--- config.mk ---
export PLATFORM = asap7
export DESIGN_NAME = hex_mux_sb_ctrl
export DESIGN_NICKNAME = d
export VERILOG_FILES = /design/src/rtl/hex_pkg.sv /design/src/rtl/hex_seg_decoder.sv /design/src/rtl/hex_mux_sb_ctrl.sv
export SDC_FILE = /design/constraint.sdc
export NUM_CORES = 1
export LEC_CHECK = 0
export BUFFER_PORTS_ARGS = -buffer_cell BUFx4_ASAP7_75t_R
export CORE_MARGIN = 3
export CORE_UTILIZATION = 50
export CORNER = TC
export CTS_CLUSTER_SIZE = 25
export DETAILED_ROUTE_END_ITERATION = 7
export PLACE_DENSITY = 0.76
export SLEW_MARGIN = 10
export SYNTH_ARGS = -nofsm -noshare
export SYNTH_HDL_FRONTEND = slang
export SYNTH_HIERARCHICAL = 1
export SYNTH_MINIMUM_KEEP_SIZE = 0
export SYNTH_SLANG_ARGS = --single-unit
--- constraint.sdc ---
# times in ps, capacitances in fF
create_clock -name clk_i -period 460 [get_ports clk_i]
set_input_delay 69 -clock clk_i [delete_from_list [all_inputs] [get_ports clk_i]]
set_output_delay 69 -clock clk_i [all_outputs]
set_load 1 [all_outputs]
--- src/rtl/hex_pkg.sv ---
// Shared constants for the multiplexed hex display controller: register map,
// CTRL bit positions, segment glyphs and the internal bus request bundle.
package hex_pkg;

  localparam logic [23:0] OFS_DIGIT0  = 24'h00;
  localparam logic [23:0] OFS_BITMASK = 24'h40;
  localparam logic [23:0] OFS_BLINK   = 24'h44;
  localparam logic [23:0] OFS_CTRL    = 24'h48;
  localparam logic [23:0] OFS_RESET   = 24'h4C;

  localparam int CTRL_EN_BIT    = 0;
  localparam int CTRL_BLINK_BIT = 1;

  // Active-low segments, bit 6 = g ... bit 0 = a; entry 0 is the rightmost word.
  localparam logic [15:0][6:0] SEG_GLYPHS = {
    7'h0E, 7'h06, 7'h21, 7'h46, 7'h03, 7'h08, 7'h10, 7'h00,
    7'h78, 7'h02, 7'h12, 7'h19, 7'h30, 7'h24, 7'h79, 7'h40
  };

  typedef struct packed {
    logic        wr;
    logic        rd;
    logic [23:0] addr;
    logic [31:0] wdata;
  } bus_req_t;

  function automatic int cnt_w(input int n);
    return (n > 1) ? $clog2(n) : 1;
  endfunction

endpackage

--- src/rtl/hex_seg_decoder.sv ---
// 4-bit value to active-low 7-segment glyph, purely combinational.
module hex_seg_decoder
  import hex_pkg::*;
(
  input  logic [3:0] val_i,
  output logic [6:0] seg_o
);

  assign seg_o = SEG_GLYPHS[val_i];

endmodule

--- src/rtl/hex_mux_sb_ctrl.sv ---
// Bus-mapped controller for a time-multiplexed hex display with per-digit
// enable and blink; one digit is lit per scan slot.
module hex_mux_sb_ctrl
  import hex_pkg::*;
#(
  parameter int DIGITS    = 8,
  parameter int SCAN_DIV  = 100000,
  parameter int BLINK_DIV = 25000000
) (
  input  logic              clk_i,
  input  logic              rst_i,
  input  logic              req_i,
  input  logic              write_enable_i,
  input  logic [31:0]       addr_i,
  input  logic [31:0]       write_data_i,
  output logic [31:0]       read_data_o,
  output logic [6:0]        hex_led_o,
  output logic              hex_dp_o,
  output logic [DIGITS-1:0] hex_sel_o
);

  localparam int SCAN_W  = cnt_w(SCAN_DIV);
  localparam int BLINK_W = cnt_w(BLINK_DIV);
  localparam int IDX_W   = cnt_w(DIGITS);

  bus_req_t bus;
  assign bus.wr    = req_i & write_enable_i;
  assign bus.rd    = req_i & ~write_enable_i;
  assign bus.addr  = addr_i[23:0];
  assign bus.wdata = write_data_i;

  logic unused_bits;
  assign unused_bits = ^{addr_i[31:24], write_data_i};

  logic [DIGITS-1:0][4:0] digit_q;
  logic [DIGITS-1:0]      mask_q, blink_q;
  logic [1:0]             ctrl_q;
  logic [31:0]            read_data_q, read_data_d;
  logic [SCAN_W-1:0]      scan_q;
  logic [BLINK_W-1:0]     blink_cnt_q;
  logic [IDX_W-1:0]       idx_q;
  logic                   phase_q;
  logic [DIGITS-1:0]      sel_q, sel_d;
  logic [6:0]             led_q, led_d;
  logic                   dp_q, dp_d;

  // Address decode; DIGITn slots occupy 0x00..0x3C but only n < DIGITS exist.
  logic [3:0] dig_n;
  logic       dig_hit, soft_rst, rst_all;
  assign dig_n    = bus.addr[5:2];
  assign dig_hit  = (bus.addr[23:6] == '0) && (bus.addr[1:0] == 2'b00) &&
                    (32'(dig_n) < 32'(DIGITS));
  assign soft_rst = bus.wr && (bus.addr == OFS_RESET);
  assign rst_all  = rst_i | soft_rst;

  always_ff @(posedge clk_i) begin
    if (rst_all) begin
      digit_q <= '0;
      mask_q  <= '1;
      blink_q <= '0;
      ctrl_q  <= 2'b01;
    end else if (bus.wr) begin
      if (dig_hit) begin
        for (int k = 0; k < DIGITS; k++)
          if (dig_n == 4'(k)) digit_q[k] <= bus.wdata[4:0];
      end
      if (bus.addr == OFS_BITMASK) mask_q  <= bus.wdata[DIGITS-1:0];
      if (bus.addr == OFS_BLINK)   blink_q <= bus.wdata[DIGITS-1:0];
      if (bus.addr == OFS_CTRL)    ctrl_q  <= bus.wdata[1:0];
    end
  end

  always_comb begin
    read_data_d = '0;
    if (dig_hit) begin
      for (int k = 0; k < DIGITS; k++)
        if (dig_n == 4'(k)) read_data_d = 32'(digit_q[k]);
    end else begin
      case (bus.addr)
        OFS_BITMASK: read_data_d = 32'(mask_q);
        OFS_BLINK:   read_data_d = 32'(blink_q);
        OFS_CTRL:    read_data_d = 32'(ctrl_q);
        default:     read_data_d = '0;
      endcase
    end
  end

  // Soft reset deliberately leaves the last read result in place.
  always_ff @(posedge clk_i) begin
    if (rst_i)       read_data_q <= '0;
    else if (bus.rd) read_data_q <= read_data_d;
  end

  always_ff @(posedge clk_i) begin
    if (rst_all) begin
      scan_q      <= '0;
      idx_q       <= '0;
      blink_cnt_q <= '0;
      phase_q     <= 1'b1;
    end else begin
      if (scan_q == SCAN_W'(SCAN_DIV - 1)) begin
        scan_q <= '0;
        idx_q  <= (idx_q == IDX_W'(DIGITS - 1)) ? '0 : idx_q + 1'b1;
      end else begin
        scan_q <= scan_q + 1'b1;
      end
      if (blink_cnt_q == BLINK_W'(BLINK_DIV - 1)) begin
        blink_cnt_q <= '0;
        phase_q     <= ~phase_q;
      end else begin
        blink_cnt_q <= blink_cnt_q + 1'b1;
      end
    end
  end

  logic [4:0]        cur_dig;
  logic              cur_mask, cur_blink, vis;
  logic [DIGITS-1:0] sel_onehot;
  logic [6:0]        seg;

  always_comb begin
    cur_dig    = '0;
    cur_mask   = 1'b0;
    cur_blink  = 1'b0;
    sel_onehot = '1;
    for (int k = 0; k < DIGITS; k++) begin
      if (idx_q == IDX_W'(k)) begin
        cur_dig       = digit_q[k];
        cur_mask      = mask_q[k];
        cur_blink     = blink_q[k];
        sel_onehot[k] = 1'b0;
      end
    end
  end

  // phase_q = 0 is the dark half of the blink period.
  assign vis = ctrl_q[CTRL_EN_BIT] & cur_mask &
               ~(ctrl_q[CTRL_BLINK_BIT] & cur_blink & ~phase_q);

  hex_seg_decoder u_dec (
    .val_i (cur_dig[3:0]),
    .seg_o (seg)
  );

  always_comb begin
    sel_d = vis ? sel_onehot : '1;
    led_d = vis ? seg : 7'h7F;
    dp_d  = vis ? ~cur_dig[4] : 1'b1;
  end

  always_ff @(posedge clk_i) begin
    if (rst_all) begin
      sel_q <= '1;
      led_q <= 7'h7F;
      dp_q  <= 1'b1;
    end else begin
      sel_q <= sel_d;
      led_q <= led_d;
      dp_q  <= dp_d;
    end
  end

  assign read_data_o = read_data_q;
  assign hex_sel_o   = sel_q;
  assign hex_led_o   = led_q;
  assign hex_dp_o    = dp_q;

endmodule

==> impl_results.md, run 1 <==
- Sequential share of the synthesized area: 0.3885
- Share of cells above drive strength 1: 0.3387
- CTS clk-pin slew, worst paths: roughly 15 ps
- Synth async-reset ratio: 0
- CTS Sinks: 128
- Hold Crit Start: rst_i
- Yosys warns: 33
- Die footprint: 394.5 µm²
- CTS resizes: 0
- Initial Util: 0.5148
- H-tree Lvls: 4
- Dpl cells: 882
- First-pass DRT Iterations: 4
- Tmin final: 415.8 ps
- Crit share post-route: 0.9040
- Synth top area share: 0.3885
- Final hold vios: 0
- DRC viols: 0
- GP Congestion: ~0.57
- Post-synth top area cell: DFFHQNx1
- First-pass GRT wire length: around 3300 µm
- CTS tree: done
- Worst R2R Setup Slack: 44 ps
- F_max: between 2000 and 2500 MHz
- Routed len/inst: 2.368 µm
- Chip width: between 15 and 20 µm
- Max-Cap Viols: 0
- Port-buffer cells: 59
- Reg power frac: 0.442
- Final setup violation count: 0
- Syn Inst Count: 760
- P_int: approximately 0.60 mW
- Reg2reg start: idx_q[1]
- CTS buffer count: 17
- Routed vias/inst: 7.614
- Hold Buf Count CTS: 0
- Ports: between 100 and 150
- Clock Path Buffers: 2
- Ant. Diodes: 0
- Clock share of power: 0.503
- Worst Path Max Fanout: 12
- Leading post-synthesis cells by cell area: DFFHQNx1 39%, NAND2x1 9.4%, OA211x2 7.3%
- CTS root buffer: BUFx4
- Slew margin rel.: 0.5586
- Grt total ovfl: 0
- Worst Tran Pin Value: 141.2 ps
- Library cells used by synthesis: 39
- CP arrival: 495 ps
- Worst path cell trace: NAND2x1, OA222x2, OA211x2, OA211x2, INVx1, INVx4, AND2x4, AO32x1, AO21x2, OR2x2
- Final Power: ~0.76 mW
- Hold Path End: read_data_o[4]
- Pins over their slew limit: 0
- Post-DRT Antenna Nets: 0
- CP startpoint: idx_q[1]
- Final WL: 2160 µm
- Final core occ: 0.5760
- Area share of fa/ha/maj cells after synthesis: 0.001366
- Dpl hpwl: 1626 µm
- LEAKAGE: 105.4 nW
- Placeable Area: 186.6 µm²
- GRT Total Usage: 0.06387
- Post-synthesis xor/xnor area fraction: 0.01669
- Cells on worst reg2reg path: 10
- Simple-Gate Fraction of Synth Area: 0.3073
- Layout fillers: 943
- Most used DFF post-synth: DFFHQNx1
- Post CTS Setup Buffer Count: 0
- Clk Latency, worst-skew pair: ~86 ps
- PD cells: slightly above 7000 mW/mm²
- Die Ht: between 15 and 20 µm
- Dpl ws: 50.44 ps
- Area delta synth->final: 11.90%
- Worst Path Class, Setup: flop to flop
- Rows: 50
- Max rail drop VDD: 2.483 mV
- Compound-Gate Fraction of Synth Area: 0.2061
- Most used cell, CP: OA211x2
- Fin Setup TNS: 0 ps
- Hold Crit Depth: 2
- Worst setup SP type: flop
- Status: completed
- Worst Clk Skew: 7.508 ps
- HP Class: primary input to flop
- Vias in the first global route: 6268
- Final worst setup slack: 44.16 ps
- Number of synthesized register bits: ~130
- Crit-path max cell delay: ~95 ps
- Mapped cell area: 96.07 µm²
- Worst EP required: 539 ps
- Sw Ratio: 0.2089
- Largest family of logic cells by synthesized area: simple AND/OR/NAND/NOR gates
- DR iter-0 viols: 199
- Combinational share of power: 0.055
- Cell Count, Final, Fillers Out: 912
- Avg Cell Area, Syn: 0.1264 µm²
- Vias post-DR: 6944
- Crit-path slowest cell: DFFHQNx1
- Largest net degree at the start of global routing: 36
- CP endpoint kind: flop
- Nets@finish: 869
- R2r endpoint: hex_led_o[0]
- Switching Power: 0.1592 mW
- RSZ-0062 raised after global routing: no
## how the worst max path moves through the flow
stage                        end
floorplan           hex_led_o[0]
global placement    hex_led_o[0]
detailed placement  hex_led_o[6]
CTS                 hex_led_o[0]
global route        hex_led_o[6]
finish              hex_led_o[0]
## per-stage QoR
| stage | instance area [µm²] | hold slack (ps) |
|---|---|---|
| 2_1_floorplan | 97.07 | 56.30 |
| 3_3_place_gp | 101.7 | 58.38 |
| 3_5_place_dp | 101.7 | 58.90 |
| 4_1_cts | 107.5 | 9.925 |
| 5_1_grt | 107.5 | 9.668 |
| 6_report | 107.5 | 12.91 |
## synthesized netlist by cell type, drive strengths merged, types with 2 or more instances
cell / number
AO221: 2
INV: 51
OR2: 35
AND3: 46
OAI22: 6
AND2: 34
AO21: 48
AO22: 4
OR4: 27
OR3: 59
NAND2: 103
AOI211: 4
OA211: 60
OA21: 13
OA222: 7
XNOR2: 4
OA22: 8
AOI21: 4
NOR2: 7
BUF: 72
AND4: 5
XOR2: 6
OAI21: 9
AOI221: 3
DFFHQN: 128
OR5: 10
## logic make-up after synthesis
group | count (synthesis)
buffers and inverters | 123
XOR/XNOR | 10
other | 1
AO/OA/AOI/OAI | 170
flip-flops | 128
AND/OR/NAND/NOR | 327
adder cells (fa/ha/maj) | 1
## power by group through the flow
stage | Clock (mW) | Combinational [mW] | Sequential [mW]
floorplan | 0 | 0.0300 | 0.347
global placement | 0 | 0.0408 | 0.347
detailed placement | 0 | 0.0412 | 0.347
CTS | 0.386 | 0.0413 | 0.337
global route | 0.396 | 0.0439 | 0.337
finish | 0.383 | 0.0417 | 0.337
## cell usage in the layout (no fill, tap or decap), types with 3 or more instances in the layout
cell and instances:
AND2x2 32, OAI22x1 6, AOI221x1 3, BUFx24 3, XOR2x2 6, OR2x2 35, AO22x1 3, AOI211x1 4
OAI21x1 9, BUFx10 18, BUFx4 60, NAND2x1 103, TIELOx1 24, INVx3 4, OR3x1 59, XNOR2x2 4
OA21x2 13, NOR2x1 7, AND4x1 5, OR4x1 27, OR5x1 10, OA211x2 60, INVx1 49, AND3x1 45
DFFHQNx1 128, AO21x1 47, BUFx3 12, AOI21x1 4, OA222x2 7, OA22x2 8
## layer usage
layer | up-vias | wire length, µm | GRT usage
M7 | - | 0 | 0
M6 | 0 | 0 | 0
M5 | 0 | 69 | 0.01820
M4 | 62 | 225 | 0.01817
M3 | 478 | 1008 | 0.1247
M2 | 3692 | 857 | 0.1483
M1 | 2712 | - | -
## critical path: cells and delay by family (launching register included)
family	cells	cell delay (ps)
AOI/OAI and AO/OA	5	167
buffers and inverters	2	56
DFF	1	95
and+or+nand+nor	3	89
## sequential cells by signal (all words and copies together) (netlist names), 2 cells and up
register / flops
ctrl_q: 2
hex_led_o: 7
idx_q: 3
digit_q: 40
blink_cnt_q: 25
hex_sel_o: 8
scan_q: 17
read_data_o: 8
blink_q: 8
mask_q: 8
## cell type report
type,count,area (µm²),share of cell area
tie,24,1.050,0.009765
sequential,128,37.32,0.3472
tap,100,2.916,0.02713
timing repair buffer,71,7.071,0.06578
clock buffer,25,5.395,0.05018
multi-input combinational,508,51.06,0.4750
clock inverter,5,0.3937,0.003662
inverter,51,2.289,0.02129
Note: power is estimated with default switching activity, not from simulation.
==> inputs of run 2 (changes only) <==
--- a/config.mk
+++ b/config.mk
@@ -5,13 +5,14 @@
 export SDC_FILE = /design/constraint.sdc
 export NUM_CORES = 1
 export LEC_CHECK = 0
+export ABC_AREA = 1
 export BUFFER_PORTS_ARGS = -buffer_cell BUFx4_ASAP7_75t_R
 export CORE_MARGIN = 3
 export CORE_UTILIZATION = 50
 export CORNER = TC
 export CTS_CLUSTER_SIZE = 25
 export DETAILED_ROUTE_END_ITERATION = 7
-export PLACE_DENSITY = 0.76
+export PLACE_DENSITY = 0.75
 export SLEW_MARGIN = 10
 export SYNTH_ARGS = -nofsm -noshare
 export SYNTH_HDL_FRONTEND = slang
==> impl_results.md, run 2 <==
- Crit share post-route: 0.9197 (+0.01572)
- Vias post-DR: 6998 (+0.78%)
- Port-buffer cells: 59 (unchanged)
- Max FFs per register: 40 (unchanged)
- LEAKAGE: 110.9 nW (+5.2%)
- Clock share of power: 0.519 (+0.016)
- Fin Setup TNS: 0 ps (unchanged)
- HP Class: primary input to flop
- Dpl hpwl: 1618 µm (-0.47%)
- Nets@finish: 961 (+11%)
- Post-synth top area cell: DFFHQNx1
- M2 wire length: 819 µm (-4.4%)
- Mapped cell area: 107.3 µm² (+12%)
- RSZ-0062 raised after global routing: no
- Final Power: 0.7926 mW (+4.0%)
- CP startpoint: idx_q[1]
- Die Ht: 20.65 µm (+4.0%)
- Dpl ws: 50.04 ps (-0.4030 ps)
- Layout fillers: 1069 (+13%)
- Grt total ovfl: 0 (unchanged)
- Area delta synth->final: 10.50%
- Top-count cell post-synth: INVx1
- CTS clk-pin slew, worst paths: 16 ps (about the same)
- Rows: 53 (+6.0%)
- First-pass DRT Iterations: 4 (unchanged)
- Syn Inst Count: 842 (+11%)
- Placeable Area: 208.6 µm² (+12%)
- Cells on worst reg2reg path: 10 (unchanged)
- Number of synthesized register bits: 128 (unchanged)
- Synth async-reset ratio: 0 (unchanged)
- Dpl cells: 980 (+11%)
- Worst EP required: 525 ps (-13 ps)
- Routed length on M4: 179 µm (-20%)
- Synth top area share: 0.3477 (-0.04079)
- Pins over their slew limit: 0 (unchanged)
- DR WL M3: 920 µm (-8.7%)
- Die footprint: 426.5 µm² (+8.1%)
- Worst Clk Skew: 8.428 ps (+0.9208 ps)
- Crit path to: hex_led_o[0]
- Vias in the first global route: 6416 (+2.4%)
- PD cells: 6683 mW/mm² (-5.7%)
- Commonest non-fill, non-tap cells in the layout: 148 x INVx1, 128 x DFFHQNx1, 66 x AOI21x1
- Ant. Diodes: 0 (unchanged)
- Max rail drop VDD: 3.128 mV (+26%)
- CP arrival: 488 ps (-6 ps)
- DRC viols: 0 (unchanged)
- Hold Buf Count CTS: 0 (unchanged)
- Tmin final: 423.1 ps (+7.230 ps)
- Worst Tran Pin Value: 170.0 ps (+28.74 ps)
- CP endpoint kind: flop
- H-tree Lvls: 4 (unchanged)
- Sw Ratio: 0.2194 (+0.01049)
- Sequential share of the synthesized area: 0.3477 (-0.04079)
- Status: completed
- CTS root buffer: BUFx4
- Synth cell count leaders: 148 x INVx1, 128 x DFFHQNx1, 66 x AOI21x1, 54 x OAI21x1
- P_int: 0.6186 mW (+2.6%)
- DR iter-0 viols: 160 (-20%)
- Worst Path Class, Setup: flop to flop
- Ports: 116 (unchanged)
- Most used DFF post-synth: DFFHQNx1
- Slew margin rel.: 0.4688 (-0.08980)
- Share of cells above drive strength 1: 0.2241 (-0.1146)
- Largest net degree at the start of global routing: 25 (-31%)
- Clock Path Buffers: 2 (unchanged)
- R2r endpoint: hex_led_o[0]
- Final WL: 2059 µm (-4.7%)
- CTS resizes: 0 (unchanged)
- CTS Sinks: 128 (unchanged)
- Final worst setup slack: 36.93 ps (-7.230 ps)
- Reg power frac: 0.423 (-0.019)
- Routed vias/inst: 6.915 (-9.2%)
- Leading post-synthesis cells by cell area: DFFHQNx1 35%, AOI21x1 7.2%, INVx1 6.0%
- Post CTS Setup Buffer Count: 0 (unchanged)
- Most common cell after layout, fill and taps aside: INVx1
- Library cells used by synthesis: 44 (+13%)
- First-pass GRT wire length: 3280 µm (+0.49%)
- Clk Latency, worst-skew pair: 88 ps (+3 ps)
- Final hold vios: 0 (unchanged)
- Worst setup SP type: flop
- Cell Count, Final, Fillers Out: 1012 (+11%)
- Reg2reg start: idx_q[1]
- Initial Util: 0.5145 (about the same)
- Worst R2R Setup Slack: 37 ps (-7 ps)
- GRT Total Usage: 0.05893 (-0.004941)
- Max-Cap Viols: 0 (unchanged)
- Switching Power: 0.1739 mW (+9.2%)
- Post-DRT Antenna Nets: 0 (unchanged)
- Worst Path Max Fanout: 10 (-2)
- Combinational share of power: 0.058 (+0.003)
- GP Congestion: 0.5779 (+2.3%)
- Final setup violation count: 0 (unchanged)
- Chip width: 20.65 µm (+4.0%)
- Avg Cell Area, Syn: 0.1275 µm² (+0.85%)
- F_max: 2364 MHz (-1.7%)
- CTS buffer count: 17 (unchanged)
- Yosys warns: 33 (unchanged)
- Largest registers: digit_q x40, blink_cnt_q x25, scan_q x17
- Routed len/inst: 2.035 µm (-14%)
- CTS tree: done
- Biggest register: digit_q
[run 2: cells by family (layout without fill, tap and decap cells)]
kind of cell	Yosys count	count (layout)	synth area share
simple gates	249	249	0.2558
xor+xnor	15	15	0.02241
buf+inv	219	260	0.1271
flops	128	128	0.3477
compound gates	230	230	0.2465
other cells	1	24	0.0004075
[run 2: final cells by class]
class	instances	area [µm²]	share of cell area
Sequential cell	128	37.32	0.3147
Tap cell	106	3.091	0.02606
Clock inverter	6	0.7873	0.006638
Clock buffer	26	5.701	0.04806
Multi-Input combinational cell	494	56.32	0.4749
Inverter	160	7.465	0.06294
Timing Repair Buffer	68	6.867	0.05790
Tie cell	24	1.050	0.008851
[run 2: worst max-delay path: stages, from the launching register on]
cell,delay [ps]
DFFHQNx1,87
NOR2x2,36
AND2x4,36
AO22x1,30
AO221x1,32
OR3x1,69
XOR2x2,53
AOI21x1,14
NOR2x2,13
INVx1,11
NAND3x1,14
[run 2: worst min path at each step]
stage,from,endpoint,depth (start not counted)
after floorplan,mask_q[7],mask_q[7],1
after global placement,mask_q[7],mask_q[7],1
after detailed placement,mask_q[7],mask_q[7],1
after CTS,rst_i,read_data_o[5],2
after global routing,rst_i,read_data_o[5],2
final,rst_i,read_data_o[6],2
[run 2: stage by stage]
| stage | hold slack [ps] | util | instance area (µm²) |
|---|---|---|---|
| finish | 9.635 | 0.5685 | 118.6 |
| global route | 4.831 | 0.5685 | 118.6 |
| CTS | 10.35 | 0.5685 | 118.6 |
| detailed placement | 55.68 | 0.5374 | 112.1 |
| global placement | 55.66 | 0.5374 | 112.1 |
| floorplan | 51.83 | - | 108.3 |
[run 2: power by group through the flow]
stage / Clock (mW) / Sequential (mW) / Combinational (mW)
2_1_floorplan: 0 / 0.346 / 0.0354
3_3_place_gp: 0 / 0.346 / 0.0457
3_5_place_dp: 0 / 0.346 / 0.0460
4_1_cts: 0.414 / 0.336 / 0.0460
5_1_grt: 0.425 / 0.335 / 0.0486
6_report: 0.411 / 0.335 / 0.0460
[run 2: metal layers]
| layer | up-vias | global-route usage | share of wire |
|---|---|---|---|
| M6 | 2 | 0 | 0 |
| M1 | 2841 | - | - |
| M4 | 118 | 0.02009 | 0.087 |
| M7 | - | 0 | 0 |
| M3 | 349 | 0.1066 | 0.45 |
| M5 | 2 | 0.02866 | 0.068 |
| M2 | 3686 | 0.1334 | 0.40 |
==> inputs of run 3 (changes only) <==
--- a/config.mk
+++ b/config.mk
@@ -7,13 +7,13 @@
 export LEC_CHECK = 0
 export ABC_AREA = 1
 export BUFFER_PORTS_ARGS = -buffer_cell BUFx4_ASAP7_75t_R
+export CORE_ASPECT_RATIO = 1.5
 export CORE_MARGIN = 3
 export CORE_UTILIZATION = 50
 export CORNER = TC
 export CTS_CLUSTER_SIZE = 25
 export DETAILED_ROUTE_END_ITERATION = 7
 export PLACE_DENSITY = 0.75
-export SLEW_MARGIN = 10
 export SYNTH_ARGS = -nofsm -noshare
 export SYNTH_HDL_FRONTEND = slang
 export SYNTH_HIERARCHICAL = 1
==> impl_results.md, run 3 (synthesis results as in run 2) <==
- Status: completed
- Dpl hpwl: 1717 µm (+6.1%)
- Grt total ovfl: 0 (unchanged)
- Most common cell after layout, fill and taps aside: INVx1
- Ports: 116 (unchanged)
- CP endpoint kind: flop
- Die Ht: 23.95 µm (+16%)
- Share of cells above drive strength 1: 0.2241 (unchanged)
- CTS root buffer: BUFx4
- Nets@finish: 961 (unchanged)
- Vias post-DR: 7067 (+0.99%)
- Dpl ws: 43.39 ps (-6.651 ps)
- Worst Tran Pin Value: 186.0 ps (+16.06 ps)
- Max-Cap Viols: 0 (unchanged)
- GRT Total Usage: 0.06204 (+0.003110)
- CTS clk-pin slew, worst paths: 15 ps (about the same)
- Hold Buf Count CTS: 0 (unchanged)
- Worst Clk Skew: 5.759 ps (-2.669 ps)
- CP arrival: 489 ps (about the same)
- Most used cell, CP: NOR2x2
- Ant. Diodes: 0 (unchanged)
- CTS Sinks: 128 (unchanged)
- Clk Latency, worst-skew pair: 85 ps (-3 ps)
- LEAKAGE: 111.9 nW (+0.88%)
- CTS resizes: 0 (unchanged)
- Dpl cell area: 112.9 µm² (+0.68%)
- Post CTS Setup Buffer Count: 0 (unchanged)
- Worst path cell trace: NOR2x2, AND2x4, AO22x1, AO221x1, OR3x1, XOR2x2, AOI21x1, NOR2x2, INVx1, NAND3x1
- Final hold vios: 0 (unchanged)
- Routed len/inst: 2.109 µm (+3.7%)
- Post-DRT Antenna Nets: 0 (unchanged)
- First-pass DRT Iterations: 4 (unchanged)
- Worst setup SP type: flop
- Final setup violation count: 0 (unchanged)
- Placeable Area: 209.4 µm² (+0.38%)
- Largest registers: digit_q x40, blink_cnt_q x25, scan_q x17
- RSZ-0062 raised after global routing: no
- Pins over their slew limit: 0 (unchanged)
- First-pass GRT wire length: 3417 µm (+4.2%)
- Routed length on M4: 168 µm (-6.1%)
- PD cells: 6844 mW/mm² (+2.4%)
- Chip width: 17.96 µm (-13%)
- DRC viols: 0 (unchanged)
- DR iter-0 viols: 123 (-23%)
- Initial Util: 0.5125 (-0.001970)
- Fin Setup TNS: 0 ps (unchanged)
- Worst EP required: 524 ps (about the same)
- Max rail drop VDD: 3.111 mV (-0.55%)
- Worst Path Max Fanout: 10 (unchanged)
- HP Class: primary input to flop
- Die footprint: 430.1 µm² (+0.86%)
- M2 wire length: 711 µm (-13%)
- Area delta synth->final: 11.41%
- H-tree Lvls: 4 (unchanged)
- Crit share post-route: 0.9232 (+0.003525)
- DR WL M3: 1167 µm (+27%)
- F_max: 2355 MHz (-0.38%)
- Largest net degree at the start of global routing: 26 (+4.0%)
- Final WL: 2185 µm (+6.1%)
- Cell area after layout: 119.6 µm² (+0.82%)
- Port-buffer cells: 59 (unchanged)
- Routed vias/inst: 6.821 (-1.4%)
- CTS tree: done
- Crit-path slowest cell: DFFHQNx1
- Final Power: 0.8184 mW (+3.3%)
- Tmin final: 424.7 ps (+1.622 ps)
- Final core occ: 0.5710 (+0.002487)
- Max FFs per register: 40 (unchanged)
- Crit-path max cell delay: 86 ps (about the same)
- Rows: 65 (+23%)
- GP Congestion: 0.5810 (+0.54%)
- Biggest register: digit_q
- Final worst setup slack: 35.31 ps (-1.622 ps)
- Clock Path Buffers: 2 (unchanged)
- CTS buffer count: 17 (unchanged)
- Worst Path Class, Setup: flop to flop
- Vias in the first global route: 6637 (+3.4%)
- Commonest non-fill, non-tap cells in the layout: 148 x INVx1, 128 x DFFHQNx1, 66 x AOI21x1
- Slew margin rel.: 0.4187 (-0.05017)
run 3: cell types whose count changed in the layout (fill, tap and decap cells not counted):
cell and change:
BUFx2 -2, BUFx6f +1, CKINVDCx5p33 -1, BUFx24 +1, INVx5 -1, BUFx10 +1
INVx3 +2, BUFx3 -1
run 3: per-layer routing:
| layer | up-vias | global-route usage | share of wire |
|---|---|---|---|
| M6 | 0 | 0 | 0 |
| M2 | 3811 | 0.1134 | 0.33 |
| M3 | 325 | 0.1352 | 0.53 |
| M1 | 2843 | - | - |
| M4 | 88 | 0.02277 | 0.077 |
| M7 | - | 0 | 0 |
| M5 | 0 | 0.02825 | 0.063 |
run 3: final cells by class:
| cell class | count | area (µm²) |
|---|---|---|
| multi-input cells | 494 | 56.32 |
| clock buffers | 26 | 6.197 |
| fillers | 1121 | 89.86 |
| inverters | 160 | 7.465 |
| flip-flops and latches | 128 | 37.32 |
| well taps | 130 | 3.791 |
| clock inverters | 6 | 0.5103 |
| tie cells | 24 | 1.050 |
| repair buffers | 68 | 6.926 |
run 3: power breakdown:
| part | switching (mW) | total [mW] | internal [mW] |
|---|---|---|---|
| logic | 0.0281 | 0.0465 | 0.0183 |
| registers | 0.00203 | 0.336 | 0.334 |
| clock network | 0.144 | 0.436 | 0.292 |
run 3: through the flow:
step | std cells | hold WS (ps)
after floorplan | 865 | 51.83
after global placement | 1004 | 53.13
after detailed placement | 1004 | 53.95
after CTS | 1036 | 9.738
after global routing | 1036 | 7.948
final | 1036 | 11.96
run 3: path summary, 6_finish.rpt:
kind	to	slack, ps	cells after the start	from
setup reg to reg	hex_led_o[0]	35	10	idx_q[1]
setup / recovery	hex_led_o[0]	35	10	idx_q[1]
hold / removal	read_data_o[7]	12	2	rst_i
hold reg to reg	mask_q[7]	55	1	mask_q[7]
run 3: critical path, delay by kind of cell, from the launching register on:
kind / cells / cell delay (ps)
flip-flops: 1 / 86
buffers and inverters: 1 / 11
XOR/XNOR: 1 / 54
AO/OA/AOI/OAI: 3 / 78
AND/OR/NAND/NOR: 5 / 171
